Note: the PDK is modified. The flow below ran on ASAP7 with modified .lib files, in which the cells' delays, pin capacitances and power were randomly rescaled. The results are therefore not those of the original ASAP7. The other PDK files (.lef, .gds, wire RC) are unchanged.

**config.mk**
```make
export PLATFORM = asap7
export DESIGN_NAME = pipe_stage_reg
export DESIGN_NICKNAME = d
export VERILOG_FILES = /design/src/rtl/pipe_stage_reg.sv
export SDC_FILE = /design/constraint.sdc
export NUM_CORES = 1
export LEC_CHECK = 0
export BUFFER_PORTS_ARGS = -buffer_cell BUFx2_ASAP7_75t_R
export CORE_MARGIN = 2
export CORE_UTILIZATION = 51
export CORNER = WC
export DETAILED_ROUTE_END_ITERATION = 7
export GPL_ROUTABILITY_DRIVEN = 0
export PLACE_DENSITY = 0.78
export SYNTH_ARGS = -nofsm -noshare
export SYNTH_HDL_FRONTEND = slang
export SYNTH_SLANG_ARGS = --single-unit
export WC_NLDM_LIB_FILES = /design/modified/asap7sc7p5t_AO_RVT_SS_nldm_211120.lib /design/modified/asap7sc7p5t_INVBUF_RVT_SS_nldm_220122.lib /design/modified/asap7sc7p5t_OA_RVT_SS_nldm_211120.lib /design/modified/asap7sc7p5t_SIMPLE_RVT_SS_nldm_211120.lib /design/modified/asap7sc7p5t_SEQ_RVT_SS_nldm_220123.lib
```
**constraint.sdc**
```tcl
# times in ps, capacitances in fF
create_clock -name clk -period 290 [get_ports clk]
set_input_delay 58 -clock clk [delete_from_list [all_inputs] [get_ports clk]]
set_output_delay 58 -clock clk [all_outputs]
set_load 2 [all_outputs]
```
**src/rtl/pipe_stage_reg.sv**
```systemverilog
// Pipeline stage register with valid/ready handshake.
// SKID=1: two-entry stage (main + skid) whose in_ready depends only on state.
// SKID=0: single-entry stage with in_ready combinationally derived from out_ready.
// Control outputs are forced to zero whenever no word is presented.
module pipe_stage_reg #(
    parameter int DATA_W = 16,
    parameter int CTRL_W = 6,
    parameter int SKID   = 1
) (
    input  logic              clk,
    input  logic              rst,
    input  logic              flush,
    input  logic              in_valid,
    output logic              in_ready,
    input  logic [DATA_W-1:0] in_data,
    input  logic [CTRL_W-1:0] in_ctrl,
    output logic              out_valid,
    input  logic              out_ready,
    output logic [DATA_W-1:0] out_data,
    output logic [CTRL_W-1:0] out_ctrl,
    output logic [1:0]        count
);

    typedef enum logic [1:0] {
        EMPTY = 2'd0,
        ONE   = 2'd1,
        TWO   = 2'd2
    } state_t;

    state_t            state_q;
    logic              main_vld_q;
    logic [DATA_W-1:0] main_data_q;
    logic [CTRL_W-1:0] main_ctrl_q;
    logic              skid_vld_q;
    logic [DATA_W-1:0] skid_data_q;
    logic [CTRL_W-1:0] skid_ctrl_q;
    logic [1:0]        count_q;

    logic              accept;
    logic              pop;

    // Upstream ready and the two handshake strobes
    always_comb begin
        if (SKID != 0) begin
            in_ready = (state_q != TWO);
        end else begin
            in_ready = !main_vld_q || out_ready;
        end
        accept = in_valid && in_ready;
        pop    = main_vld_q && out_ready;
    end

    // Stage FSM: occupancy state, storage registers and held-entry count
    always_ff @(posedge clk or negedge rst) begin
        if (!rst) begin
            state_q     <= EMPTY;
            main_vld_q  <= 1'b0;
            main_data_q <= '0;
            main_ctrl_q <= '0;
            skid_vld_q  <= 1'b0;
            skid_data_q <= '0;
            skid_ctrl_q <= '0;
            count_q     <= 2'd0;
        end else if (flush) begin
            // Payload registers keep their last contents; only validity is killed.
            state_q    <= EMPTY;
            main_vld_q <= 1'b0;
            skid_vld_q <= 1'b0;
            count_q    <= 2'd0;
        end else begin
            case (state_q)
                EMPTY: begin
                    if (accept) begin
                        main_data_q <= in_data;
                        main_ctrl_q <= in_ctrl;
                        main_vld_q  <= 1'b1;
                        count_q     <= 2'd1;
                        state_q     <= ONE;
                    end
                end
                ONE: begin
                    if (accept && pop) begin
                        main_data_q <= in_data;
                        main_ctrl_q <= in_ctrl;
                    end else if (accept) begin
                        // Only reachable with SKID=1: in the single-entry build
                        // in_ready is low whenever main is held and not popping.
                        skid_data_q <= in_data;
                        skid_ctrl_q <= in_ctrl;
                        skid_vld_q  <= 1'b1;
                        count_q     <= 2'd2;
                        state_q     <= TWO;
                    end else if (pop) begin
                        main_vld_q <= 1'b0;
                        count_q    <= 2'd0;
                        state_q    <= EMPTY;
                    end
                end
                TWO: begin
                    if (pop) begin
                        main_data_q <= skid_data_q;
                        main_ctrl_q <= skid_ctrl_q;
                        skid_vld_q  <= 1'b0;
                        count_q     <= 2'd1;
                        state_q     <= ONE;
                    end
                end
                default: begin
                    state_q    <= EMPTY;
                    main_vld_q <= 1'b0;
                    skid_vld_q <= 1'b0;
                    count_q    <= 2'd0;
                end
            endcase
        end
    end

    // Presented word; control is gated to zero on bubbles, data is left as loaded
    always_comb begin
        out_valid = main_vld_q;
        out_data  = main_data_q;
        out_ctrl  = main_vld_q ? main_ctrl_q : '0;
        count     = count_q;
    end

endmodule

```
**asap7_excerpts/config.mk**
```make
# Some lines of asap7/config.mk
# A value set with ?= is a default, which the design's own settings replace.
export DONT_USE_CELLS          = *x1p*_ASAP7* *xp*_ASAP7*
export DONT_USE_CELLS          += SDF* ICG*
export IO_PLACER_H             ?= M4
export IO_PLACER_V             ?= M5
export MIN_ROUTING_LAYER       ?= M2
export MIN_CLK_ROUTING_LAYER   ?= M4
export MAX_ROUTING_LAYER       ?= M7
```
**asap7_excerpts/tech.lef**
```lef
# Some lines of asap7/lef/asap7_tech_1x_201209.lef
LAYER M1
  TYPE ROUTING ;
  DIRECTION VERTICAL ;
  PITCH 0.036 ;
  WIDTH 0.018 ;
END M1
LAYER M2
  TYPE ROUTING ;
  DIRECTION HORIZONTAL ;
  WIDTH 0.018 ;
  PITCH 0.045 0.036 ;
END M2
LAYER M3
  TYPE ROUTING ;
  DIRECTION VERTICAL ;
  PITCH 0.036 ;
  WIDTH 0.018 ;
END M3
LAYER M4
  TYPE ROUTING ;
  DIRECTION HORIZONTAL ;
  PITCH 0.048 ;
  WIDTH 0.024 ;
END M4
LAYER M5
  TYPE ROUTING ;
  DIRECTION VERTICAL ;
  PITCH 0.048 ;
  WIDTH 0.024 ;
END M5
LAYER M6
  TYPE ROUTING ;
  DIRECTION HORIZONTAL ;
  PITCH 0.064 ;
  WIDTH 0.032 ;
END M6
LAYER M7
  TYPE ROUTING ;
  DIRECTION VERTICAL ;
  PITCH 0.064 ;
  WIDTH 0.032 ;
  TYPE ROUTING ;
  DIRECTION VERTICAL ;
END M7
# Some lines of asap7/lef/asap7sc7p5t_28_R_1x_220121a.lef
SITE asap7sc7p5t
  CLASS CORE ;
  SIZE 0.054 BY 0.270 ;
END asap7sc7p5t
```
**asap7_excerpts/setRC.tcl**
```tcl
# Some lines of asap7/setRC.tcl
# Resistance in kohm and capacitance in fF, per um of wire. Final timing uses extracted values instead.
set_layer_rc -layer M2 -resistance 4.62311E-02 -capacitance 1.84542E-01
set_layer_rc -layer M3 -resistance 3.63251E-02 -capacitance 1.53955E-01
set_layer_rc -layer M4 -resistance 2.03083E-02 -capacitance 1.89434E-01
set_layer_rc -layer M5 -resistance 1.93005E-02 -capacitance 1.71593E-01
set_layer_rc -layer M6 -resistance 1.18619E-02 -capacitance 1.76146E-01
set_layer_rc -layer M7 -resistance 1.25311E-02 -capacitance 1.47030E-01
set_wire_rc -signal -resistance 3.23151E-02 -capacitance 1.73323E-01
set_wire_rc -clock -resistance 5.13971E-02 -capacitance 1.44549E-01
```
**asap7_excerpts/modified/cells.lib**
```liberty
/* Modified .lib (not the original ASAP7 values) */
/* Excerpt of the modified library that the flow read. It holds, for a selection of cell families,
   the type with the most total area after synthesis. It also covers part of the worst setup path
   after synthesis. Delay tables are given for some arcs of that path, cut to the rows and columns
   near its slews and loads. Of an arc's conditions, only those that set its delay on the path are
   kept. Further tables are examples, with their first few index points only. Units and nominal
   conditions, the same in each file, are given once. Other cells, attributes and tables are
   omitted. */
/* /design/modified/asap7sc7p5t_AO_RVT_SS_nldm_211120.lib (modified) */
library (asap7sc7p5t_AO_RVT_SS_nldm_211120) {
  delay_model : table_lookup;
  capacitive_load_unit (1,ff);
  leakage_power_unit : "1pW";
  time_unit : "1ps";
  voltage_unit : "1V";
  nom_voltage : 0.63;
  lu_table_template (delay_template_7x7_x1) {
    variable_1 : input_net_transition;
    variable_2 : total_output_net_capacitance;
  }
  power_lut_template (power_template_7x7_x1) {
    variable_1 : input_transition_time;
    variable_2 : total_output_net_capacitance;
  }
  cell (AO21x1_ASAP7_75t_R) {
    area : 0.08748;
    leakage_power () {
      value : 3159.23;
    }
    pin (Y) {
      direction : output;
      function : "(A1 * A2) + (B)";
      internal_power () {
        related_pin : "B";
        when : "(!A1 * !A2)";
        rise_power (power_template_7x7_x1) {
          index_1 ("5, 10, 20");
          index_2 ("0.72, 1.44, 2.88");
          values ( \
            "0.0924755, 0.0955091, 0.0978275", \
            "0.0897968, 0.0929478, 0.0954853", \
            "0.0848717, 0.0876597, 0.0908167" \
          );
        }
      }
    }
    pin (A1) {
      direction : input;
      capacitance : 0.483636;
    }
    pin (A2) {
      direction : input;
      capacitance : 0.496557;
    }
    pin (B) {
      direction : input;
      capacitance : 0.497393;
    }
  }
  cell (AO21x2_ASAP7_75t_R) {
    area : 0.10206;
    pin (Y) {
      direction : output;
      function : "(A1 * A2) + (B)";
      timing () {
        related_pin : "A1";
        timing_sense : positive_unate;
        timing_type : combinational;
        cell_rise (delay_template_7x7_x1) {
          index_1 ("10, 20, 40");
          index_2 ("1.44, 2.88");
          values ( \
            "23.8677, 28.3529", \
            "25.8458, 30.3121", \
            "29.6218, 34.0868" \
          );
        }
      }
    }
    pin (A1) {
      direction : input;
      capacitance : 0.484056;
    }
    pin (A2) {
      direction : input;
      capacitance : 0.497905;
    }
    pin (B) {
      direction : input;
      capacitance : 0.498471;
    }
  }
}
/* /design/modified/asap7sc7p5t_INVBUF_RVT_SS_nldm_220122.lib (modified) */
library (asap7sc7p5t_INVBUF_RVT_SS_nldm_211120) {
  lu_table_template (delay_template_7x7_x1) {
    variable_1 : input_net_transition;
    variable_2 : total_output_net_capacitance;
  }
  cell (BUFx12f_ASAP7_75t_R) {
    area : 0.26244;
    pin (Y) {
      direction : output;
      function : "A";
      timing () {
        related_pin : "A";
        timing_sense : positive_unate;
        timing_type : combinational;
        cell_rise (delay_template_7x7_x1) {
          index_1 ("40, 80, 160");
          index_2 ("5.76, 11.52");
          values ( \
            "25.701, 28.7815", \
            "32.8481, 36.0203", \
            "42.8637, 46.3022" \
          );
        }
      }
    }
    pin (A) {
      direction : input;
      capacitance : 2.17579;
    }
  }
  cell (BUFx2_ASAP7_75t_R) {
    area : 0.0729;
    leakage_power () {
      value : 3356.9;
    }
    pin (Y) {
      direction : output;
      function : "A";
    }
    pin (A) {
      direction : input;
      capacitance : 0.5065;
    }
  }
  cell (INVx1_ASAP7_75t_R) {
    area : 0.04374;
    leakage_power () {
      value : 1336.53;
    }
    pin (Y) {
      direction : output;
      function : "!A";
    }
    pin (A) {
      direction : input;
      capacitance : 0.636643;
    }
  }
  cell (INVx6_ASAP7_75t_R) {
    area : 0.11664;
    pin (Y) {
      direction : output;
      function : "!A";
      timing () {
        related_pin : "A";
        timing_sense : negative_unate;
        timing_type : combinational;
        cell_fall (delay_template_7x7_x1) {
          index_1 ("10, 20");
          index_2 ("5.76, 11.52, 23.04");
          values ( \
            "9.81271, 14.153, 22.7931", \
            "13.061, 17.5828, 26.1331" \
          );
        }
      }
    }
    pin (A) {
      direction : input;
      capacitance : 3.5551;
    }
  }
}
/* /design/modified/asap7sc7p5t_OA_RVT_SS_nldm_211120.lib (modified) */
library (asap7sc7p5t_OA_RVT_SS_nldm_211120) {
  lu_table_template (delay_template_7x7_x1) {
    variable_1 : input_net_transition;
    variable_2 : total_output_net_capacitance;
  }
  power_lut_template (power_template_7x7_x1) {
    variable_1 : input_transition_time;
    variable_2 : total_output_net_capacitance;
  }
  cell (OA211x2_ASAP7_75t_R) {
    area : 0.11664;
    leakage_power () {
      value : 5364.88;
    }
    pin (Y) {
      direction : output;
      function : "(A1 * B * C) + (A2 * B * C)";
      internal_power () {
        related_pin : "C";
        when : "(!A1 * A2 * B)";
        rise_power (power_template_7x7_x1) {
          index_1 ("5, 10, 20");
          index_2 ("1.44, 2.88");
          values ( \
            "0.161508, 0.165741", \
            "0.160749, 0.164994", \
            "0.159412, 0.163994" \
          );
        }
      }
    }
    pin (A1) {
      direction : input;
      capacitance : 0.438942;
    }
    pin (A2) {
      direction : input;
      capacitance : 0.466961;
    }
    pin (B) {
      direction : input;
      capacitance : 0.353994;
    }
    pin (C) {
      direction : input;
      capacitance : 0.363901;
    }
  }
  cell (OAI21x1_ASAP7_75t_R) {
    area : 0.11664;
    pin (Y) {
      direction : output;
      function : "(!A1 * !A2) + (!B)";
      timing () {
        related_pin : "B";
        timing_sense : negative_unate;
        timing_type : combinational;
        when : "(!A1 * A2)";
        cell_rise (delay_template_7x7_x1) {
          index_1 ("40, 80");
          index_2 ("1.44, 2.88, 5.76");
          values ( \
            "14.6052, 18.9737, 25.6971", \
            "19.3167, 25.5313, 34.8397" \
          );
        }
      }
    }
    pin (A1) {
      direction : input;
      capacitance : 0.997393;
    }
    pin (A2) {
      direction : input;
      capacitance : 0.848136;
    }
    pin (B) {
      direction : input;
      capacitance : 1.13253;
    }
  }
}
/* /design/modified/asap7sc7p5t_SIMPLE_RVT_SS_nldm_211120.lib (modified) */
library (asap7sc7p5t_SIMPLE_RVT_SS_nldm_211120) {
  lu_table_template (delay_template_7x7_x1) {
    variable_1 : input_net_transition;
    variable_2 : total_output_net_capacitance;
  }
  cell (AND3x1_ASAP7_75t_R) {
    area : 0.08748;
    leakage_power () {
      value : 3332.24;
    }
    pin (Y) {
      direction : output;
      function : "(A * B * C)";
      timing () {
        related_pin : "A";
        timing_sense : positive_unate;
        timing_type : combinational;
        cell_rise (delay_template_7x7_x1) {
          index_1 ("5, 10");
          index_2 ("0.72, 1.44, 2.88");
          values ( \
            "23.3014, 27.5402, 34.894", \
            "24.1809, 28.3948, 35.7696" \
          );
        }
      }
    }
    pin (A) {
      direction : input;
      capacitance : 0.411501;
    }
    pin (B) {
      direction : input;
      capacitance : 0.38335;
    }
    pin (C) {
      direction : input;
      capacitance : 0.382757;
    }
  }
  cell (NAND2x1_ASAP7_75t_R) {
    area : 0.08748;
    leakage_power () {
      value : 1642.04;
    }
    pin (Y) {
      direction : output;
      function : "(!A) + (!B)";
      timing () {
        related_pin : "A";
        timing_sense : negative_unate;
        timing_type : combinational;
        cell_rise (delay_template_7x7_x1) {
          index_1 ("5, 10, 20");
          index_2 ("0.72, 1.44, 2.88");
          values ( \
            "11.4731, 15.1111, 22.2337", \
            "12.7333, 16.4025, 23.5548", \
            "15.4449, 19.0918, 26.2442" \
          );
        }
      }
    }
    pin (A) {
      direction : input;
      capacitance : 0.961895;
    }
    pin (B) {
      direction : input;
      capacitance : 0.961422;
    }
  }
  cell (NOR2x1_ASAP7_75t_R) {
    area : 0.08748;
    leakage_power () {
      value : 3097.29;
    }
    pin (Y) {
      direction : output;
      function : "(!A * !B)";
      timing () {
        related_pin : "A";
        timing_sense : negative_unate;
        timing_type : combinational;
        cell_rise (delay_template_7x7_x1) {
          index_1 ("5, 10");
          index_2 ("0.72, 1.44");
          values ( \
            "11.9924, 15.9915", \
            "13.396, 17.4248" \
          );
        }
      }
    }
    pin (A) {
      direction : input;
      capacitance : 0.799174;
    }
    pin (B) {
      direction : input;
      capacitance : 0.812306;
    }
  }
  cell (OR3x1_ASAP7_75t_R) {
    area : 0.08748;
    leakage_power () {
      value : 1766.56;
    }
    pin (Y) {
      direction : output;
      function : "(A) + (B) + (C)";
    }
    pin (A) {
      direction : input;
      capacitance : 0.538195;
    }
    pin (B) {
      direction : input;
      capacitance : 0.500685;
    }
    pin (C) {
      direction : input;
      capacitance : 0.501196;
    }
  }
  cell (OR5x1_ASAP7_75t_R) {
    area : 0.11664;
    pin (Y) {
      direction : output;
      function : "(A) + (B) + (C) + (D) + (E)";
      timing () {
        related_pin : "C";
        timing_sense : positive_unate;
        timing_type : combinational;
        cell_fall (delay_template_7x7_x1) {
          index_1 ("5, 10, 20");
          index_2 ("1.44, 2.88, 5.76");
          values ( \
            "62.4334, 71.8352, 87.0097", \
            "63.3014, 72.7136, 87.869", \
            "64.8434, 74.2274, 89.4491" \
          );
        }
      }
    }
    pin (A) {
      direction : input;
      capacitance : 0.473397;
    }
    pin (B) {
      direction : input;
      capacitance : 0.426044;
    }
    pin (C) {
      direction : input;
      capacitance : 0.42453;
    }
    pin (D) {
      direction : input;
      capacitance : 0.425785;
    }
    pin (E) {
      direction : input;
      capacitance : 0.462237;
    }
  }
  cell (TIEHIx1_ASAP7_75t_R) {
    area : 0.04374;
    leakage_power () {
      value : 2.1329;
    }
    pin (H) {
      direction : output;
      function : "1";
    }
  }
}
/* /design/modified/asap7sc7p5t_SEQ_RVT_SS_nldm_220123.lib (modified) */
library (asap7sc7p5t_SEQ_RVT_SS_nldm_220123) {
  lu_table_template (delay_template_7x7) {
    variable_1 : input_net_transition;
    variable_2 : total_output_net_capacitance;
  }
  power_lut_template (passive_power_template_7x1) {
    variable_1 : input_transition_time;
  }
  cell (DFFASRHQNx1_ASAP7_75t_R) {
    area : 0.37908;
    leakage_power () {
      value : 7247.95;
    }
    pin (QN) {
      direction : output;
      function : "IQN";
      timing () {
        related_pin : "CLK";
        timing_sense : non_unate;
        timing_type : rising_edge;
        cell_rise (delay_template_7x7) {
          index_1 ("5, 10");
          index_2 ("1.44, 2.88");
          values ( \
            "76.0231, 88.2922", \
            "77.7127, 89.9783" \
          );
        }
      }
    }
    pin (CLK) {
      direction : input;
      capacitance : 0.386244;
      internal_power () {
        when : "(!D * !RESETN * !SETN * !QN)";
        rise_power (passive_power_template_7x1) {
          index_1 ("5, 10");
          values ( \
            "0.191041, 0.189626" \
          );
        }
      }
    }
    pin (D) {
      direction : input;
      capacitance : 0.469752;
    }
    pin (RESETN) {
      direction : input;
      capacitance : 0.626582;
    }
    pin (SETN) {
      direction : input;
      capacitance : 0.913505;
    }
    ff (IQN,IQNN) {
      clear : "!SETN";
      clocked_on : "CLK";
      next_state : "!D";
      preset : "!RESETN";
    }
  }
}
```
The following results are with the modified .lib, not the original.
* Cells and area after synthesis, for the excerpt's cell types *
instances and area
  library cell                  count  total area (um^2)
  DFFASRHQNx1                   47     17.817
  OA211x2                       23     2.683
  AO21x1                        26     2.274
  INVx1                         48     2.100
  AO21x2                        20     2.041
  AND3x1                        23     2.012
  OR3x1                         22     1.925
  BUFx2                         18     1.312
  NOR2x1                        7      0.612
  NAND2x1                       5      0.437
  BUFx12f                       1      0.262
  OAI21x1                       2      0.233
  INVx6                         1      0.117
  OR5x1                         1      0.117
  TIEHIx1                       1      0.044
  types not in the excerpt (6)  33     3.455
  total                         278    37.441

* Slew, load and delay along the worst setup path after synthesis *
OpenSTA, ideal clock, no wires.

launch
  path type = register to register
  clock arrival at the launching flip-flop = 0.0 ps

arc by arc
  library cell  timing arc  edge in and out  slew at the input (ps)  output load (fF)  arc delay (ps)  output arrival (ps)
  DFFASRHQNx1   CLK -> QN   rise -> rise     0.0                     2.18              80.6            80.6
  BUFx12f       A -> Y      rise -> rise     47.4                    7.55              28.0            108.6
  INVx6         A -> Y      rise -> fall     13.5                    3.93              9.6             118.2
  OR5x1         C -> Y      fall -> fall     9.2                     4.07              78.8            197.0
  OAI21x1       B -> Y      fall -> rise     50.7                    1.98              17.7            214.7
  BUFx2         A -> Y      rise -> rise     28.2                    4.84              34.7            249.4
  AO21x2        A1 -> Y     rise -> rise     31.3                    0.47              25.0            274.4

end of the path
  data arrival time = 274.4 ps
  required time = 260.0 ps
  setup slack = -14.4 ps

The following results are with the modified .lib, not the original.
==> results.md <==
* Slew Viols, Final at 0
* Leakage at 1060 nW
* Cells after synthesis at 278
* Total GRT Usage at 6.85%
* Starting Density at 52.8%
* Max-Cap Viols at 0
* Largest net degree at the start of global routing at 33
* Clk root buf: BUFx2
* Most used routing layer: M2
* Post-synthesis register bit count at 47
* Slew HR at 71.6%
* Post-layout nets at 442
* Depth of the CTS H-tree at 2
* Area grow syn2layout at 34.0%
* Final Hold Viols at 0
* Drt via density at 6.65
* Vias in the first global route at 2848
* RSZ-0062 raised after global routing: yes
* Max Fclk at 3080 MHz
* Total negative slack at -836 ps
* Yosys cell types at 21
* Ports at 53
* Die Ht at 12.6 µm
* Most used DFF post-synth: DFFASRHQNx1
* DRT iter0 DRCs at 94
* M3 Use GR at 14.2%
* Die Span X at 12.6 µm
* CTS Sinks at 47
* CORE AREA at 71.0 µm²
* Yosys Warn Count at 1
* Clock Latency Late Sink at 62 ps
* Netlist Area Pre-Place at 37.4 µm²
* Placed Instance Area at 45.8 µm²
* Antenna fix cells at 0
* Status: finished with violations
* DR vias at 3165
* CTS buffer count at 5
* Hold crit path type: in2async
* Wirelength, routed at 975 µm
* Commonest non-fill, non-tap cells in the layout: BUFx2, DFFASRHQNx1, TIEHIx1
* Worst-path clk slew at 45 ps
* Power per cell area at 9390 nW/µm²
* Post-layout instance area at 50.2 µm²
* Period minus WS final at 325 ps
* GR Util M4 at 2.67%
* Setup CP Type: reg2reg
* CP Data Required Time at 348 ps
* Drt pass-1 iters at 4
* Crit Path Max Fanout at 6
* Startpoint Class: flop
* Setup ws final at -34.7 ps
* Drt wl/cell at 2.05 µm
* Global routing usage on M2 at 14.4%
* Crit end category: flop
* Layout cell share with drive strength beyond 1 at 45.9%
* CTS tree: done
* CTS Buffer Depth at 2
* WP data arrival at 383 ps
* Total gr overflow at 0
* Hpwl dp at 616 µm
* IO Port Bufs at 52
* Maximum vdd drop at 0.00260 V
* Pre-CTS setup slack at -10.2 ps
* Routed Antenna Nets at 0
* Final std cells w/o fill at 476
* Post-route clock period utilization at 112%
* Slew at the pin closest to its max-slew limit at 91.0 ps
* Syn Area/Cell at 0.135 µm²
* Asr flop ratio synth at 100%
* Setup Skew at 6.80 ps
* Leading cell type in the layout, fill and taps excluded: BUFx2
* Die area at 158 µm²
* Sequential share of the synthesized area at 47.6%
* Failing checks: setup timing
* DRC viols at 0
* Dpl cells at 441
* First-pass GRT wire length at 1440 µm
* Total power at 0.471 mW
* Final setup viols at 50
* Row count at 31
[sequential cells by signal, summed over array words and instances, names as in the netlist]
| signal | flops |
|---|---|
| out_valid | 1 |
| skid_ctrl_q | 6 |
| skid_data_q | 16 |
| out_data | 16 |
| count | 2 |
| main_ctrl_q | 6 |
[layer usage]
layer	vias up	share of wire, %	routed length [µm]
M3	283	51	495
M4	43	13	131
M7	-	0	0
M1	1156	-	-
M2	1683	32	309
M5	0	4.0	39
M6	0	0	0
[cells in the mapped netlist (2+ instances only)]
cell | count | area, µm²
INVx1 | 48 | 2.10
DFFASRHQNx1 | 47 | 17.8
AO21x1 | 26 | 2.27
OA21x2 | 25 | 2.55
AND3x1 | 23 | 2.01
OA211x2 | 23 | 2.68
OR3x1 | 22 | 1.92
AO21x2 | 20 | 2.04
BUFx2 | 18 | 1.31
NOR2x1 | 7 | 0.612
NAND2x1 | 5 | 0.437
BUFx3 | 3 | 0.262
BUFx6f | 2 | 0.292
OAI21x1 | 2 | 0.233
[path summary, 6_finish.rpt]
path / startpoint / end / cells after the start / slack, ps
worst max-delay path: count[1]$_DFFE_PN0P_ / out_data[8]$_DFFE_PN0P_ / 5 / -35
worst min-delay path: rst / main_ctrl_q[3]$_DFFE_PN0P_ / 2 / 7
worst max register to register: count[1]$_DFFE_PN0P_ / out_data[8]$_DFFE_PN0P_ / 5 / -35
worst min register to register: skid_data_q[7]$_DFFE_PN0P_ / skid_data_q[7]$_DFFE_PN0P_ / 2 / 84
max in group asynchronous: rst / skid_ctrl_q[2]$_DFFE_PN0P_ / 3 / 182
min in group clk: flush / count[0]$_DFFE_PN0P_ / 3 / 16
[cells by family (layout without fill, tap and decap cells)]
group | count (synthesis) | in the layout | synth area share [%]
AOI/OAI and AO/OA | 98 | 99 | 26.8
buffers and inverters | 73 | 162 | 11.6
and+or+nand+nor | 59 | 59 | 13.9
DFF | 47 | 47 | 47.6
other | 1 | 47 | 0.117
[what timing repair did]
item | 4_1_cts | 5_1_grt
endpoints found under the setup margin | 55 | 54
setup buffers | 9 | 14
gates resized for setup | 26 | 27
gates cloned | 4 | 2
hold endpoints to repair | 15 | 1
hold buffers | 1 | 1
pin swaps | 3 | 4
[power breakdown]
part,internal (mW),switching (mW)
Combinational,0.120,0.0937
Clock,0.0158,0.0411
Sequential,0.183,0.0165
[metrics by stage]
step	hold slack, ps	utilization, %
after floorplan	32.3	-
after global placement	67.9	64.5
after detailed placement	68.0	64.5
after CTS	0.231	68.3
after global routing	5.49	70.7
final	7.23	70.7
[worst max-delay path, stage by stage, from the launching register on]
cell         delay (ps)
DFFASRHQNx1          94
BUFx3                30
OR5x2                95
BUFx3                35
OA211x2              37
AO21x2               29
[final cells by class]
| cell class | instances | area (µm²) |
|---|---|---|
| multi-input combinational | 158 | 15.6 |
| tap | 62 | 1.81 |
| clock buffer | 6 | 0.437 |
| timing repair buffer | 107 | 10.1 |
| sequential | 47 | 17.8 |
| inverter | 49 | 2.29 |
| fill | 382 | 20.8 |
| tie | 47 | 2.06 |
No activity file was read; power rests on OpenSTA's default activity.
